--- src/rtl/rv32_ifetch.sv ---
// RV32 instruction fetch unit: a fetch PC, an in-order request stream to
// instruction memory, and a small prefetch FIFO feeding decode.
// Requests are credit-limited so that every live response has a FIFO slot.
// On a redirect the FIFO is flushed, and responses to older requests are
// counted down and discarded.
module rv32_ifetch #(
    parameter logic [31:0] RESET_PC = 32'h0000_0000,
    parameter int unsigned DEPTH    = 2
) (
    input  logic        clk,
    input  logic        reset,
    output logic        imem_req_valid,
    input  logic        imem_req_ready,
    output logic [31:0] imem_req_addr,
    input  logic        imem_rsp_valid,
    input  logic [31:0] imem_rsp_data,
    input  logic        redirect_valid,
    input  logic [31:0] redirect_pc,
    output logic        inst_valid,
    input  logic        inst_ready,
    output logic [31:0] inst_data,
    output logic [31:0] inst_pc
);

    localparam int unsigned PW = (DEPTH > 2) ? 2 : 1;
    typedef logic [2:0]    cnt_t;
    typedef logic [PW-1:0] ptr_t;
    localparam cnt_t DEPTH_C = cnt_t'(DEPTH);

    logic [31:0] pc_q, pc_d;
    logic [31:0] rsp_pc_q, rsp_pc_d;
    cnt_t        cnt_q, cnt_d;
    cnt_t        outs_q, outs_d;
    cnt_t        drop_q, drop_d;
    ptr_t        head_q, head_d;
    logic        started_q;
    logic [31:0] data_q [DEPTH];
    logic [31:0] addr_q [DEPTH];

    logic        accept;
    logic        rsp_live;
    logic        push;
    logic        pop;
    ptr_t        tail;
    cnt_t        credit;

    assign accept   = imem_req_valid & imem_req_ready;
    assign rsp_live = imem_rsp_valid & (drop_q == '0);
    assign push     = rsp_live & ~redirect_valid;
    assign pop      = inst_valid & inst_ready;
    assign tail     = head_q + cnt_q[PW-1:0];
    assign credit   = cnt_q + outs_q + drop_q;

    assign imem_req_valid = started_q & ~redirect_valid & (credit < DEPTH_C);
    assign imem_req_addr  = pc_q & 32'hFFFF_FFFC;
    assign inst_valid     = (cnt_q != '0);
    assign inst_data      = data_q[head_q];
    assign inst_pc        = addr_q[head_q];

    // Next-state for fetch PC, FIFO occupancy and in-flight bookkeeping.
    // Live responses always belong to consecutive addresses starting at the
    // last redirect target, so a single rsp_pc register replaces a per-request
    // address queue.
    always_comb begin
        pc_d     = pc_q;
        rsp_pc_d = rsp_pc_q;
        cnt_d    = cnt_q;
        outs_d   = outs_q;
        drop_d   = drop_q;
        head_d   = head_q;
        if (redirect_valid) begin
            pc_d     = redirect_pc & 32'hFFFF_FFFC;
            rsp_pc_d = redirect_pc & 32'hFFFF_FFFC;
            cnt_d    = '0;
            head_d   = '0;
            outs_d   = '0;
            drop_d   = outs_q + drop_q - {2'b00, imem_rsp_valid};
        end else begin
            if (accept) begin
                pc_d = pc_q + 32'd4;
            end
            if (push) begin
                rsp_pc_d = rsp_pc_q + 32'd4;
            end
            if (pop) begin
                head_d = head_q + ptr_t'(1);
            end
            cnt_d  = cnt_q + {2'b00, push} - {2'b00, pop};
            outs_d = outs_q + {2'b00, accept} - {2'b00, rsp_live};
            drop_d = drop_q - {2'b00, imem_rsp_valid & (drop_q != '0)};
        end
    end

    // Control state registers; requests are held off until the first edge after reset.
    always_ff @(posedge clk or negedge reset) begin
        if (!reset) begin
            pc_q      <= RESET_PC;
            rsp_pc_q  <= RESET_PC;
            cnt_q     <= '0;
            outs_q    <= '0;
            drop_q    <= '0;
            head_q    <= '0;
            started_q <= 1'b0;
        end else begin
            pc_q      <= pc_d;
            rsp_pc_q  <= rsp_pc_d;
            cnt_q     <= cnt_d;
            outs_q    <= outs_d;
            drop_q    <= drop_d;
            head_q    <= head_d;
            started_q <= 1'b1;
        end
    end

    // Prefetch FIFO storage: each live response is written with its fetch address.
    always_ff @(posedge clk or negedge reset) begin
        if (!reset) begin
            for (int unsigned i = 0; i < DEPTH; i++) begin
                data_q[i] <= '0;
                addr_q[i] <= '0;
            end
        end else if (push) begin
            data_q[tail] <= imem_rsp_data;
            addr_q[tail] <= rsp_pc_q;
        end
    end

endmodule

--- config.mk ---
export PLATFORM = ihp-sg13g2
export DESIGN_NAME = rv32_ifetch
export DESIGN_NICKNAME = d
export VERILOG_FILES = /design/src/rtl/rv32_ifetch.sv
export SDC_FILE = /design/constraint.sdc
export NUM_CORES = 1
export LEC_CHECK = 0
export BUFFER_PORTS_ARGS = -buffer_cell sg13g2_buf_4
export CORE_MARGIN = 22
export CORE_UTILIZATION = 61
export DETAILED_ROUTE_END_ITERATION = 6
export GPL_TIMING_DRIVEN = 0
export HOLD_SLACK_MARGIN = 0.05
export MAX_ROUTING_LAYER = Metal4
export PLACE_DENSITY = 0.95
export SYNTH_ARGS = -nofsm -noshare
export SYNTH_HDL_FRONTEND = slang
export SYNTH_SLANG_ARGS = --single-unit
--- constraint.sdc ---
create_clock -name clk -period 3.8 [get_ports clk]
set_input_delay 0.57 -clock clk [delete_from_list [all_inputs] [get_ports clk]]
set_output_delay 0.57 -clock clk [all_outputs]
set_load 0.05 [all_outputs]
---- Yosys cells after proc, flatten, opt, wreduce, memory -nomap -nowiden ----
Cells that the tools add are included.
storage, ports and cells
  latch bits .............................. 0
  bits in registers ....................... 203
  logic and storage cells ................. 64
  RAM bits ................................ 0
  input bits .............................. 70
  memories ................................ 0
  memory bits (read-only) ................. 0
operators by class
  mux-type cells .......................... 19
  reductions and logical operators ........ 7
  bitwise logic cells ..................... 10
  magnitude comparators ................... 4
  div/mod/pow operators ................... 0
  shifts and indexed selects .............. 0
  $mul .................................... 0
  add/sub/neg operators ................... 13
  eq/ne operators ......................... 0
operators by type and width
  cell                   count
  $mux 32                11
  $bwmux 64              2
  $add 32x3->32 const B  2
  $demux 32 s1           1
  $sub 3x1->3            4
  $add 3x3->3            3
  $mux 3                 3
  $and 1x1->1            7
  $add 3x1->3            2
  $reduce_bool 2->1      3
  $reduce_bool 3->1      2
  $ge 2x2->1 const B     2
  $not 1->2              2
  $logic_not 3->1        1
  $lt 3x2->1 const B     1
  $lt 2x1->1 const B     1
  $mux 1                 2
  $add 1x1->1            1
  $add 1x1->1 const B    1
  $logic_and 1x1->1      1
  $not 1->1              1

---- Depth between registers and ports, before layout ----
Gate-level depths: netlist (run 1).
  depth in word-level cells ............... 8
  mapped depth ............................ 12

---- Worst setup path before layout (run 1) ----
No wires, ideal clock.
  kind .................................... input -> register
  start point ............................. input imem_rsp_valid
  end point ............................... register rsp_pc_q[30]
  arrival ................................. 1696 ps
  slack ................................... 1982 ps
  stages on the path ...................... 9
  setup time .............................. 122 ps
  cell sequence ........................... nand2b_2 > buf_8 > nor4_2 > nand4_1 > buf_4 > nor3_2 > nand4_1 > xnor2_1 > mux2_1
between the ends
  cells in the longest elaborated chain, start to end .. 3
RTL lines
  item                                line  text
  from (decl)                         15    input logic imem_rsp_valid,
  $and 1x1->1                         48    assign rsp_live = imem_rsp_valid & (drop_q == '0);
  $and 1x1->1                         49    assign push = rsp_live & ~redirect_valid;
  $reduce_bool 2->1 (no source line)  n/a
  to (signal assigned)                106   rsp_pc_q <= rsp_pc_d;
  to (decl)                           31    logic [31:0] rsp_pc_q, rsp_pc_d;
No other way between the ends.
A chain may end at the register's enable or synchronous reset.

---- Final worst setup path (run 1) ----
  start point ............................. register drop_q[0]
  end point ............................... register data_q[30] in the netlist's numbering
between the ends
  cells in the longest elaborated chain, start to end .. 3
RTL lines
  item                             line  text
  from (decl)                      34    cnt_t drop_q, drop_d;
  from (signal assigned)           109   drop_q <= drop_d;
  $logic_not 3->1                  48
  $and 1x1->1                      48
  $and 1x1->1                      49
  to (signal, indexed assignment)  123   data_q[tail] <= imem_rsp_data;
  to (decl)                        37    logic [31:0] data_q [DEPTH];
No other way between the ends.

==> results of run 1 <==
## metrics by stage
stage                     setup WS (ns)  utilization (%)  std cells  instance area, um2
final                              1.26             78.1       1175               21900
after global routing               1.13             78.1       1175               21900
after CTS                          1.28             78.1       1175               21900
after detailed placement          0.980             72.7       1123               20400
after global placement             1.62             70.6       1044               19900
after floorplan                    1.98                -        885               17500
## power by group
part           total (uW)  switching (uW)  internal, uW
combinational        2500            1390          1110
clock                1880             631          1250
sequential           3920             266          3660
## layer usage
metal   routed length [um]  vias to the layer above
Metal4                3260                        0
Metal5                   0                        -
Metal3               18200                      442
Metal1                   -                     3802
Metal2               20100                     3762
## flip-flops by register name (all words and copies together), names as in the netlist
register	count
pc_q	30
data_q	64
rsp_pc_q	30
started_q	1
cnt_q	3
addr_q	60
head_q	1
outs_q	3
drop_q	3
## area by class of cell
cell class	instances	area (um2)
clock inverters	3	16.3
tie cells	5	36.3
plain buffers	76	637
clock buffers	49	1500
flip-flops and latches	195	9550
multi-input cells	575	7130
inverters	34	185
fillers	983	6160
repair buffers	238	2880
## cell usage in the layout (no fill, tap or decap), types with 3 or more instances in the layout
cell / count
buf_4: 160
xnor2_1: 28
inv_1: 37
nand2b_1: 5
a21oi_1: 23
tielo: 4
nand3b_1: 8
buf_16: 17
a221oi_1: 5
and4_1: 3
mux2_1: 181
nor3_1: 13
nand3_1: 28
a22oi_1: 20
and3_1: 8
nor2_1: 43
o21ai_1: 77
xor2_1: 15
nor2b_1: 8
buf_1: 139
or2_1: 5
buf_2: 13
dfrbpq_1: 195
and2_1: 11
nand2_1: 68
buf_8: 34
or3_1: 3
nor4_1: 6
nand4_1: 11
## worst reg2reg max path: stages, from the launching register on
cell and delay, ns:
dfrbpq_1 0.22, buf_16 0.10, nand2b_2 0.08, buf_8 0.07, buf_1 0.16, or3_1 0.12, buf_1 0.07, buf_1 0.18
nor2_1 0.11, nand2_1 0.05, buf_1 0.15, buf_2 0.16, buf_1 0.27, buf_1 0.19, buf_1 0.27, mux2_1 0.23
## logic make-up (layout without fill, tap and decap cells)
logic type / after synthesis / count (layout)
and+or+nand+nor: 223 / 223
DFF: 195 / 195
muxes: 182 / 182
AOI/OAI and AO/OA: 127 / 127
buffers and inverters: 110 / 400
xor gates and xnor gates: 43 / 43
other: 2 / 5
## path summary, 6_finish.rpt
path,from,endpoint,slack [ns],cells past startpoint
max,drop_q[0],data_q[30],1.26,15
min,addr_q[17],addr_q[17],0.29,2
max reg2reg,drop_q[0],data_q[30],1.26,15
min reg2reg,addr_q[17],addr_q[17],0.29,2
max in group asynchronous,reset,data_q[28],2.15,6
min in group asynchronous,reset,data_q[61],0.80,3
==> metrics, run 1 <==
failing checks=max-fanout violations; Die ar.=0.0456 mm2; CP Max Fanout=8; IO Pins=168; Syn Std Cell Area=0.0175 mm2; post-DR wirelength/cell=35.4 um; row count=44; max-fanout violation count=1; DRC viols=0; TNS Setup=0 ns; area grow syn2layout=25.2%; vias in the first global route=8344; fraction of the yosys area taken by sequential cells=54.5%; kind of critical path=flip-flop to flip-flop; maxcap violations=0; Leak=0.594 uW; Final Critical Period=2.54 ns; maximum buffer depth of the clock tree=3; Worst setup EP type=flip-flop; period utilisation layout=66.9%; xor/xnor cell area share of the yosys netlist=3.56%; post-synthesis mux area share=19.0%; clock latency on the worst-skew pair=0.37 ns; Bufs and invs on worst path=10; worst min path class=flip-flop to flip-flop; post-CTS setup buffers=0; Compound-Gate Fraction of Synth Area=6.98%; diode count=0; share of the synthesized area in the top cell type=54.5%; H-tree depth=5; Critical Path AT=2.80 ns; Total GRT Usage=17.0%; Max Clk Rate=393 MHz; Hold Slack=0.291 ns; Via density=6.81; Top delay family on crit path=buffers and inverters; Routed WL=41600 um; placer's final routability congestion estimate=0.728; worst-margin pin slew=0.346 ns; count of nets after finishing=1244; ys flop type=dfrbpq_1; Hold-fix buffers, CTS=0; first-pass GRT wire length=63300 um; final hold vios=0; top post-synthesis cells by area=dfrbpq_1, mux2_1, o21ai_1; initial antenna violation count=0; status=complete, but fails checks; pin count of the biggest net entering global routing=17; Via Count=8006; Slew HR=86.2%; Post-Synthesis Cells=882; Well Taps=0; crit-path cells=buf_16, nand2b_2, buf_8, buf_1, or3_1, buf_1, buf_1, nor2_1, nand2_1, buf_1, buf_2, buf_1, buf_1, buf_1, mux2_1; count of different cell masters after synthesis=35; grt Metal4 use=1.37%; final setup vio count=0; Worst Skew=0.00882 ns; Crit path top cell by count=buf_1; area leader, netlist=dfrbpq_1; VDD IR max=4.06 mV; power density cells=378 mW/mm2; largest family of logic cells by synthesized area=multiplexers; clock sinks=195; YS warnings=1; share of cells above drive strength 1=19.3%; Worst-path clk slew=0.03 ns; die span in y=213 um; unrepaired setup endpoints after global routing=false; HPWL after DPL=31100 um; Initial Util=62.4%; post-route ant nets=0; # resized after CTS=0; CTS buffer count=49; grt ovf=0; most common cell in the netlist=dfrbpq_1; critical path's slowest cell=buf_1; chip width=213 um; Simple-Gate Fraction of Synth Area=11.2%; drt first-iter violations=541; placeable core area=0.0281 mm2; Syn Area/Cell=19.9 um2; GR Metal2 Demand/Resource=30.8%; CTS tree=done; Critical Path Max Stage Delay=0.27 ns; Metal3 Use GR=18.5%; Root Driver=buf_8; Final Max Slew Viols=0; PortBufs=159; Seq cells post-synth=195; Worst Setup Start Kind=flip-flop; Synth top cells by count=dfrbpq_1, mux2_1, o21ai_1, nand2_1, buf_1; DR pass1 iterations=7; CP required=4.05 ns; Most Crowded Layer GR=Metal2; Tot Pwr=8300 uW
Power figures use the tool's default switching activity.
==> run 2: changes to the inputs <==
CORE_UTILIZATION = 57   (was 61)
PLACE_DENSITY = 0.92   (was 0.95)
clock period = 2.6 ns   (was 3.8 ns; I/O delays follow)
==> metrics, run 2 (synthesis results as in run 1) <==
final hold vios=0 (unchanged); commonest non-fill, non-tap cell in the layout=dfrbpq_1; row count=46 (+4.5%); post-route ant nets=0 (unchanged); Routed WL=40700 um (-2.2%); max-fanout violation count=1 (unchanged); Final Max Slew Viols=0 (unchanged); CP Max Fanout=8 (unchanged); HPWL after DPL=30800 um (-1.0%); Worst Hold Depth=3 (+1); chip width=219 um (+2.7%); placeable core area=0.0305 mm2 (+8.4%); Hold-fix buffers, CTS=0 (unchanged); die span in y=219 um (+2.7%); Worst Skew=0.0106 ns (+0.00174 ns); Largest register FFs=64 (unchanged); Slew HR=87.1% (+0.88 points); drt first-iter violations=388 (-28%); H-tree depth=5 (unchanged); area grow syn2layout=25.3% (about the same); CTS tree=done; grt ovf=0 (unchanged); register with the most flip-flops=data_q; power density cells=551 mW/mm2 (+46%); Worst-path clk slew=0.03 ns (about the same); Root Driver=buf_8; R2R Path Start=drop_q[0]; TNS Setup=0 ns (unchanged); pin count of the biggest net entering global routing=17 (unchanged); Placed Area=0.0204 mm2 (about the same); Final Critical Period=2.38 ns (-0.164 ns); diode count=0 (unchanged); CTS buffer count=49 (unchanged); count of nets after finishing=1245 (+0.080%); Tot Pwr=12100 uW (+46%); Initial Util=57.5% (-4.8 points); PortBufs=159 (unchanged); Die ar.=0.0481 mm2 (+5.6%); worst-margin pin slew=0.324 ns (-0.0220 ns); IO Pins=168 (unchanged); final setup vio count=0 (unchanged); clock sinks=195 (unchanged); Leak=0.732 uW (+23%); Top Registers=data_q (64), addr_q (60); Total GRT Usage=15.8% (-1.3 points); r2r setup slk=0.22 ns (-1.04 ns); Reg2Reg Depth=15 (unchanged); Max Clk Rate=420 MHz (+6.9%); hold_sp=redirect_pc[7]; share of cells above drive strength 1=19.4% (+0.069 points); Hold Slack=0.193 ns (-0.0974 ns); Worst setup EP type=flip-flop; CP required=2.85 ns (-1.20 ns); initial antenna violation count=0 (unchanged); post-DR wirelength/cell=34.6 um (-2.3%); DRC viols=0 (unchanged); vias in the first global route=8089 (-3.1%); first-pass GRT wire length=61900 um (-2.3%); most frequent cells in the layout=dfrbpq_1, mux2_1, buf_4; maxcap violations=0 (unchanged); worst min path class=input pin to flip-flop; DR pass1 iterations=5 (-2); Via Count=7816 (-2.4%); failing checks=max-fanout violations; Worst Setup Start Kind=flip-flop; status=complete, but fails checks; post-CTS setup buffers=0 (unchanged); Critical R2R Capture=data_q[28]; Via density=6.65 (-2.5%); Well Taps=0 (unchanged); period utilisation layout=91.5% (+25 points); VDD IR max=8.73 mV (+120%); clock latency on the worst-skew pair=0.38 ns (about the same); maximum buffer depth of the clock tree=3 (unchanged); final instance area=0.0220 mm2 (about the same); unrepaired setup endpoints after global routing=false; placer's final routability congestion estimate=0.725 (-0.40%); hold endpoint=rsp_pc_q[7]; kind of critical path=flip-flop to flip-flop; Critical Path AT=2.63 ns (-0.17 ns)
run 2: repair_timing:
item	CTS	global route
hold endpoints to repair	0	0
resized for setup	0	1
endpoints found under the setup margin	0	13
run 2: critical path, cell delays in order, from the launching register on:
cell and delay, ns:
dfrbpq_1 0.21, buf_16 0.09, nand2b_2 0.08, buf_8 0.07, buf_1 0.15, or3_1 0.12
buf_1 0.08, buf_1 0.19, nor2_1 0.10, nand2_1 0.04, buf_1 0.14, buf_2 0.16
buf_2 0.19, buf_1 0.16, buf_1 0.25, mux2_1 0.22
run 2: routing by layer:
metal | wire length [um] | share of wire, % | global-route usage (%)
Metal2 | 20200 | 49 | 28.4
Metal3 | 18300 | 45 | 17.7
Metal4 | 2230 | 5.5 | 0.636
Metal5 | 0 | 0 | -
run 2: final cells by class:
cell class,instances,area (um2)
Buffer,76,637
Clock buffer,49,1500
Clock inverter,3,16.3
Fill cell,1213,8510
Inverter,34,185
Multi-Input combinational cell,575,7130
Sequential cell,195,9550
Tie cell,5,36.3
Timing Repair Buffer,239,2890
run 2: where the power goes:
part / switching (uW) / internal [uW]
Clock: 931 / 1830
Combinational: 2000 / 1620
Sequential: 380 / 5340
run 2: how the worst max path moves through the flow:
stage,startpoint,to,slack [ns]
2_1_floorplan,imem_rsp_valid,rsp_pc_q[30],0.96
3_3_place_gp,imem_rsp_valid,data_q[21],0.60
3_5_place_dp,imem_rsp_valid,data_q[24],0.05
4_1_cts,drop_q[0],addr_q[7],0.14
5_1_grt,drop_q[0],data_q[28],0.11
6_report,drop_q[0],data_q[28],0.22
run 2: stage by stage:
stage | worst slack, ns | cells | util (%)
2_1_floorplan | 0.962 | 885 | -
3_3_place_gp | 0.602 | 1044 | 65.2
3_5_place_dp | 0.0461 | 1124 | 67.1
4_1_cts | 0.141 | 1176 | 72.1
5_1_grt | 0.106 | 1176 | 72.1
6_report | 0.221 | 1176 | 72.1
==> run 3: changes to the inputs <==
ABC_AREA = 1   (was unset)
CORE_UTILIZATION = 40   (was 57)
PLACE_DENSITY = 0.71   (was 0.92)
==> metrics, run 3 <==
vias in the first global route=8797 (+8.8%); top post-synthesis cells by area=dfrbpq_1, nand2_1, mux2_1; Initial Util=40.8% (-17 points); Via Count=8416 (+7.7%); PortBufs=160 (+0.63%); kind of critical path=flip-flop to flip-flop; post-DR wirelength/cell=30.2 um (-13%); power density cells=587 mW/mm2 (+6.4%); initial antenna violation count=0 (unchanged); fraction of the yosys area taken by sequential cells=55.3% (+0.81 points); Routed WL=41700 um (+2.3%); Register Area=0.00956 mm2 (about the same); WL Metal2=21600 um (+7.2%); status=complete, but fails checks; commonest non-fill, non-tap cell in the layout=dfrbpq_1; Hold Slack=0.197 ns (+0.00370 ns); count of nets after finishing=1448 (+16%); unrepaired setup endpoints after global routing=true; pre-CTS setup slack=-0.330 ns (-0.376 ns); diode count=0 (unchanged); Max Clk Rate=401 MHz (-4.6%); grt ovf=0 (unchanged); Worst-path clk slew=0.03 ns (about the same); Slew HR=89.0% (+1.9 points); R2R Path Start=rsp_pc_q[3]; share of cells above drive strength 1=18.1% (-1.3 points); post-route ant nets=0 (unchanged); most frequent cells in the layout=dfrbpq_1, buf_1, buf_4; Top Layer Used=Metal4; worst min path class=input pin to flip-flop; DRC viols=0 (unchanged); first-pass GRT wire length=62600 um (+1.2%); Worst Setup Start Kind=flip-flop; pin count of the biggest net entering global routing=17 (unchanged); final setup vio count=0 (unchanged); Synth top cells by count=dfrbpq_1, nand2_1, o21ai_1, inv_1, a21oi_1; CTS buffer count=49 (unchanged); CTS tree=done; DR pass1 iterations=4 (-1); row count=54 (+17%); final hold vios=0 (unchanged); Well Taps=0 (unchanged); CP Launch Point=rsp_pc_q[3]; period utilisation layout=95.9% (+4.4 points); Seq cells post-synth=195 (unchanged); maxcap violations=0 (unchanged); clock latency on the worst-skew pair=0.38 ns (about the same); area leader, netlist=dfrbpq_1; H-tree depth=5 (unchanged); area grow syn2layout=27.9%; placer's final routability congestion estimate=0.662 (-8.7%); maximum buffer depth of the clock tree=3 (unchanged); Hold-fix buffers, CTS=0 (unchanged); Die ar.=0.0634 mm2 (+32%); area occupied by multi-input gates=0.00668 mm2 (-6.4%); max-fanout violation count=1 (unchanged); Metal3 wire len=19100 um (+4.0%); Worst Skew=0.00753 ns (-0.00303 ns); most common cell in the netlist=dfrbpq_1; Layout fillers=2370 (+95%); Final Util=52.2% (-20 points); ys flop type=dfrbpq_1; Worst setup EP type=flip-flop; drt first-iter violations=363 (-6.4%); Critical Path AT=2.75 ns (+0.12 ns); Leak=1.42 uW (+94%); Syn Area/Cell=16.6 um2 (-16%); worst-margin pin slew=0.276 ns (-0.0484 ns); chip width=252 um (+15%); Via density=6.10 (-8.2%); register with the most flip-flops=data_q; Post-Synthesis Cells=1040 (+18%); die span in y=252 um (+15%); YS warnings=1 (unchanged); HPWL after DPL=32300 um (+5.1%); IO Pins=168 (unchanged); Syn Std Cell Area=0.0173 mm2 (-1.5%); clock sinks=195 (unchanged); Placed Area=0.0202 mm2 (-0.93%); final instance area=0.0221 mm2 (+0.62%); Final Max Slew Viols=0 (unchanged); hold_sp=imem_rsp_data[4]; Total GRT Usage=12.0% (-3.7 points); Metal4 WL post-DR=960 um (-57%); CP required=2.85 ns (about the same); Top Registers=data_q (64), addr_q (60); VDD IR max=9.58 mV (+9.8%); Final Critical Period=2.49 ns (+0.114 ns); failing checks=max-fanout violations; Largest register FFs=64 (unchanged); share of the synthesized area in the top cell type=55.3% (+0.81 points); count of different cell masters after synthesis=29 (-17%); placeable core area=0.0423 mm2 (+39%); Root Driver=buf_8; CP Max Fanout=6 (-2); Final WS setup=0.107 ns (-0.114 ns)
## run 3: layer usage
layer | GRT usage (%) | vias to the layer above
Metal3 | 13.9 | 164
Metal1 | - | 4306
Metal2 | 21.4 | 3946
Metal5 | - | -
Metal4 | 0.175 | 0
## run 3: area by class of cell
| cell class | instances | share of cell area (%) |
|---|---|---|
| multi-input cells | 676 | 30.2 |
| clock buffers | 49 | 6.81 |
| clock inverters | 3 | 0.0739 |
| plain buffers | 69 | 2.40 |
| tie cells | 5 | 0.164 |
| inverters | 98 | 2.42 |
| repair buffers | 284 | 14.6 |
| flip-flops and latches | 195 | 43.3 |
## run 3: cells by family after synthesis
group           after synthesis  synth area share, %
flops                       195                 55.3
xor+xnor                     31                 2.61
other cells                   2               0.0841
compound gates              234                 12.8
buf+inv                     167                 6.15
mux                          62                 6.52
simple gates                349                 16.5
## run 3: what timing repair did
action	4_1_cts	5_1_grt
setup endpoints to repair	60	105
cloned	0	0
gates resized for setup	1	18
setup buffers	15	23
pin swaps	11	19
## run 3: power by group
group          total [uW]  internal [uW]  switching (uW)
Clock                2760           1830             932
Sequential           6040           5620             422
Combinational        4150           1630            2520
Total               13000           9080            3880
## run 3: final timing paths
kind / endpoint / slack [ns] / depth (start not counted)
setup / recovery: rsp_pc_q[30] / 0.11 / 19
hold reg to reg: addr_q[36] / 0.29 / 2
setup reg to reg: rsp_pc_q[30] / 0.11 / 19
max in group asynchronous: addr_q[20] / 1.19 / 6
min in group asynchronous: rsp_pc_q[6] / 0.61 / 3
hold / removal: data_q[4] / 0.20 / 3
## run 3: critical path: stages (launching register included)
cell,delay [ns]
dfrbpq_2,0.19
nand3_1,0.08
buf_2,0.11
nor3_2,0.13
nand4_1,0.19
nor3_2,0.13
nand4_1,0.12
buf_2,0.12
nor3_2,0.16
nand4_1,0.15
buf_2,0.12
nor3_2,0.08
nand4_1,0.17
nor3_2,0.18
nand3_1,0.14
buf_1,0.09
nand2_1,0.04
nand2_1,0.08
nand2_2,0.05
a21oi_2,0.05
## run 3: metrics by stage
step,setup TNS (ns),total power (uW),instances
final,0,13000,1379
after global placement,-0.482,10100,1203
after floorplan,0,8620,1043
after global routing,-0.342,13500,1379
after detailed placement,-23.76,10200,1290
after CTS,0,13000,1357
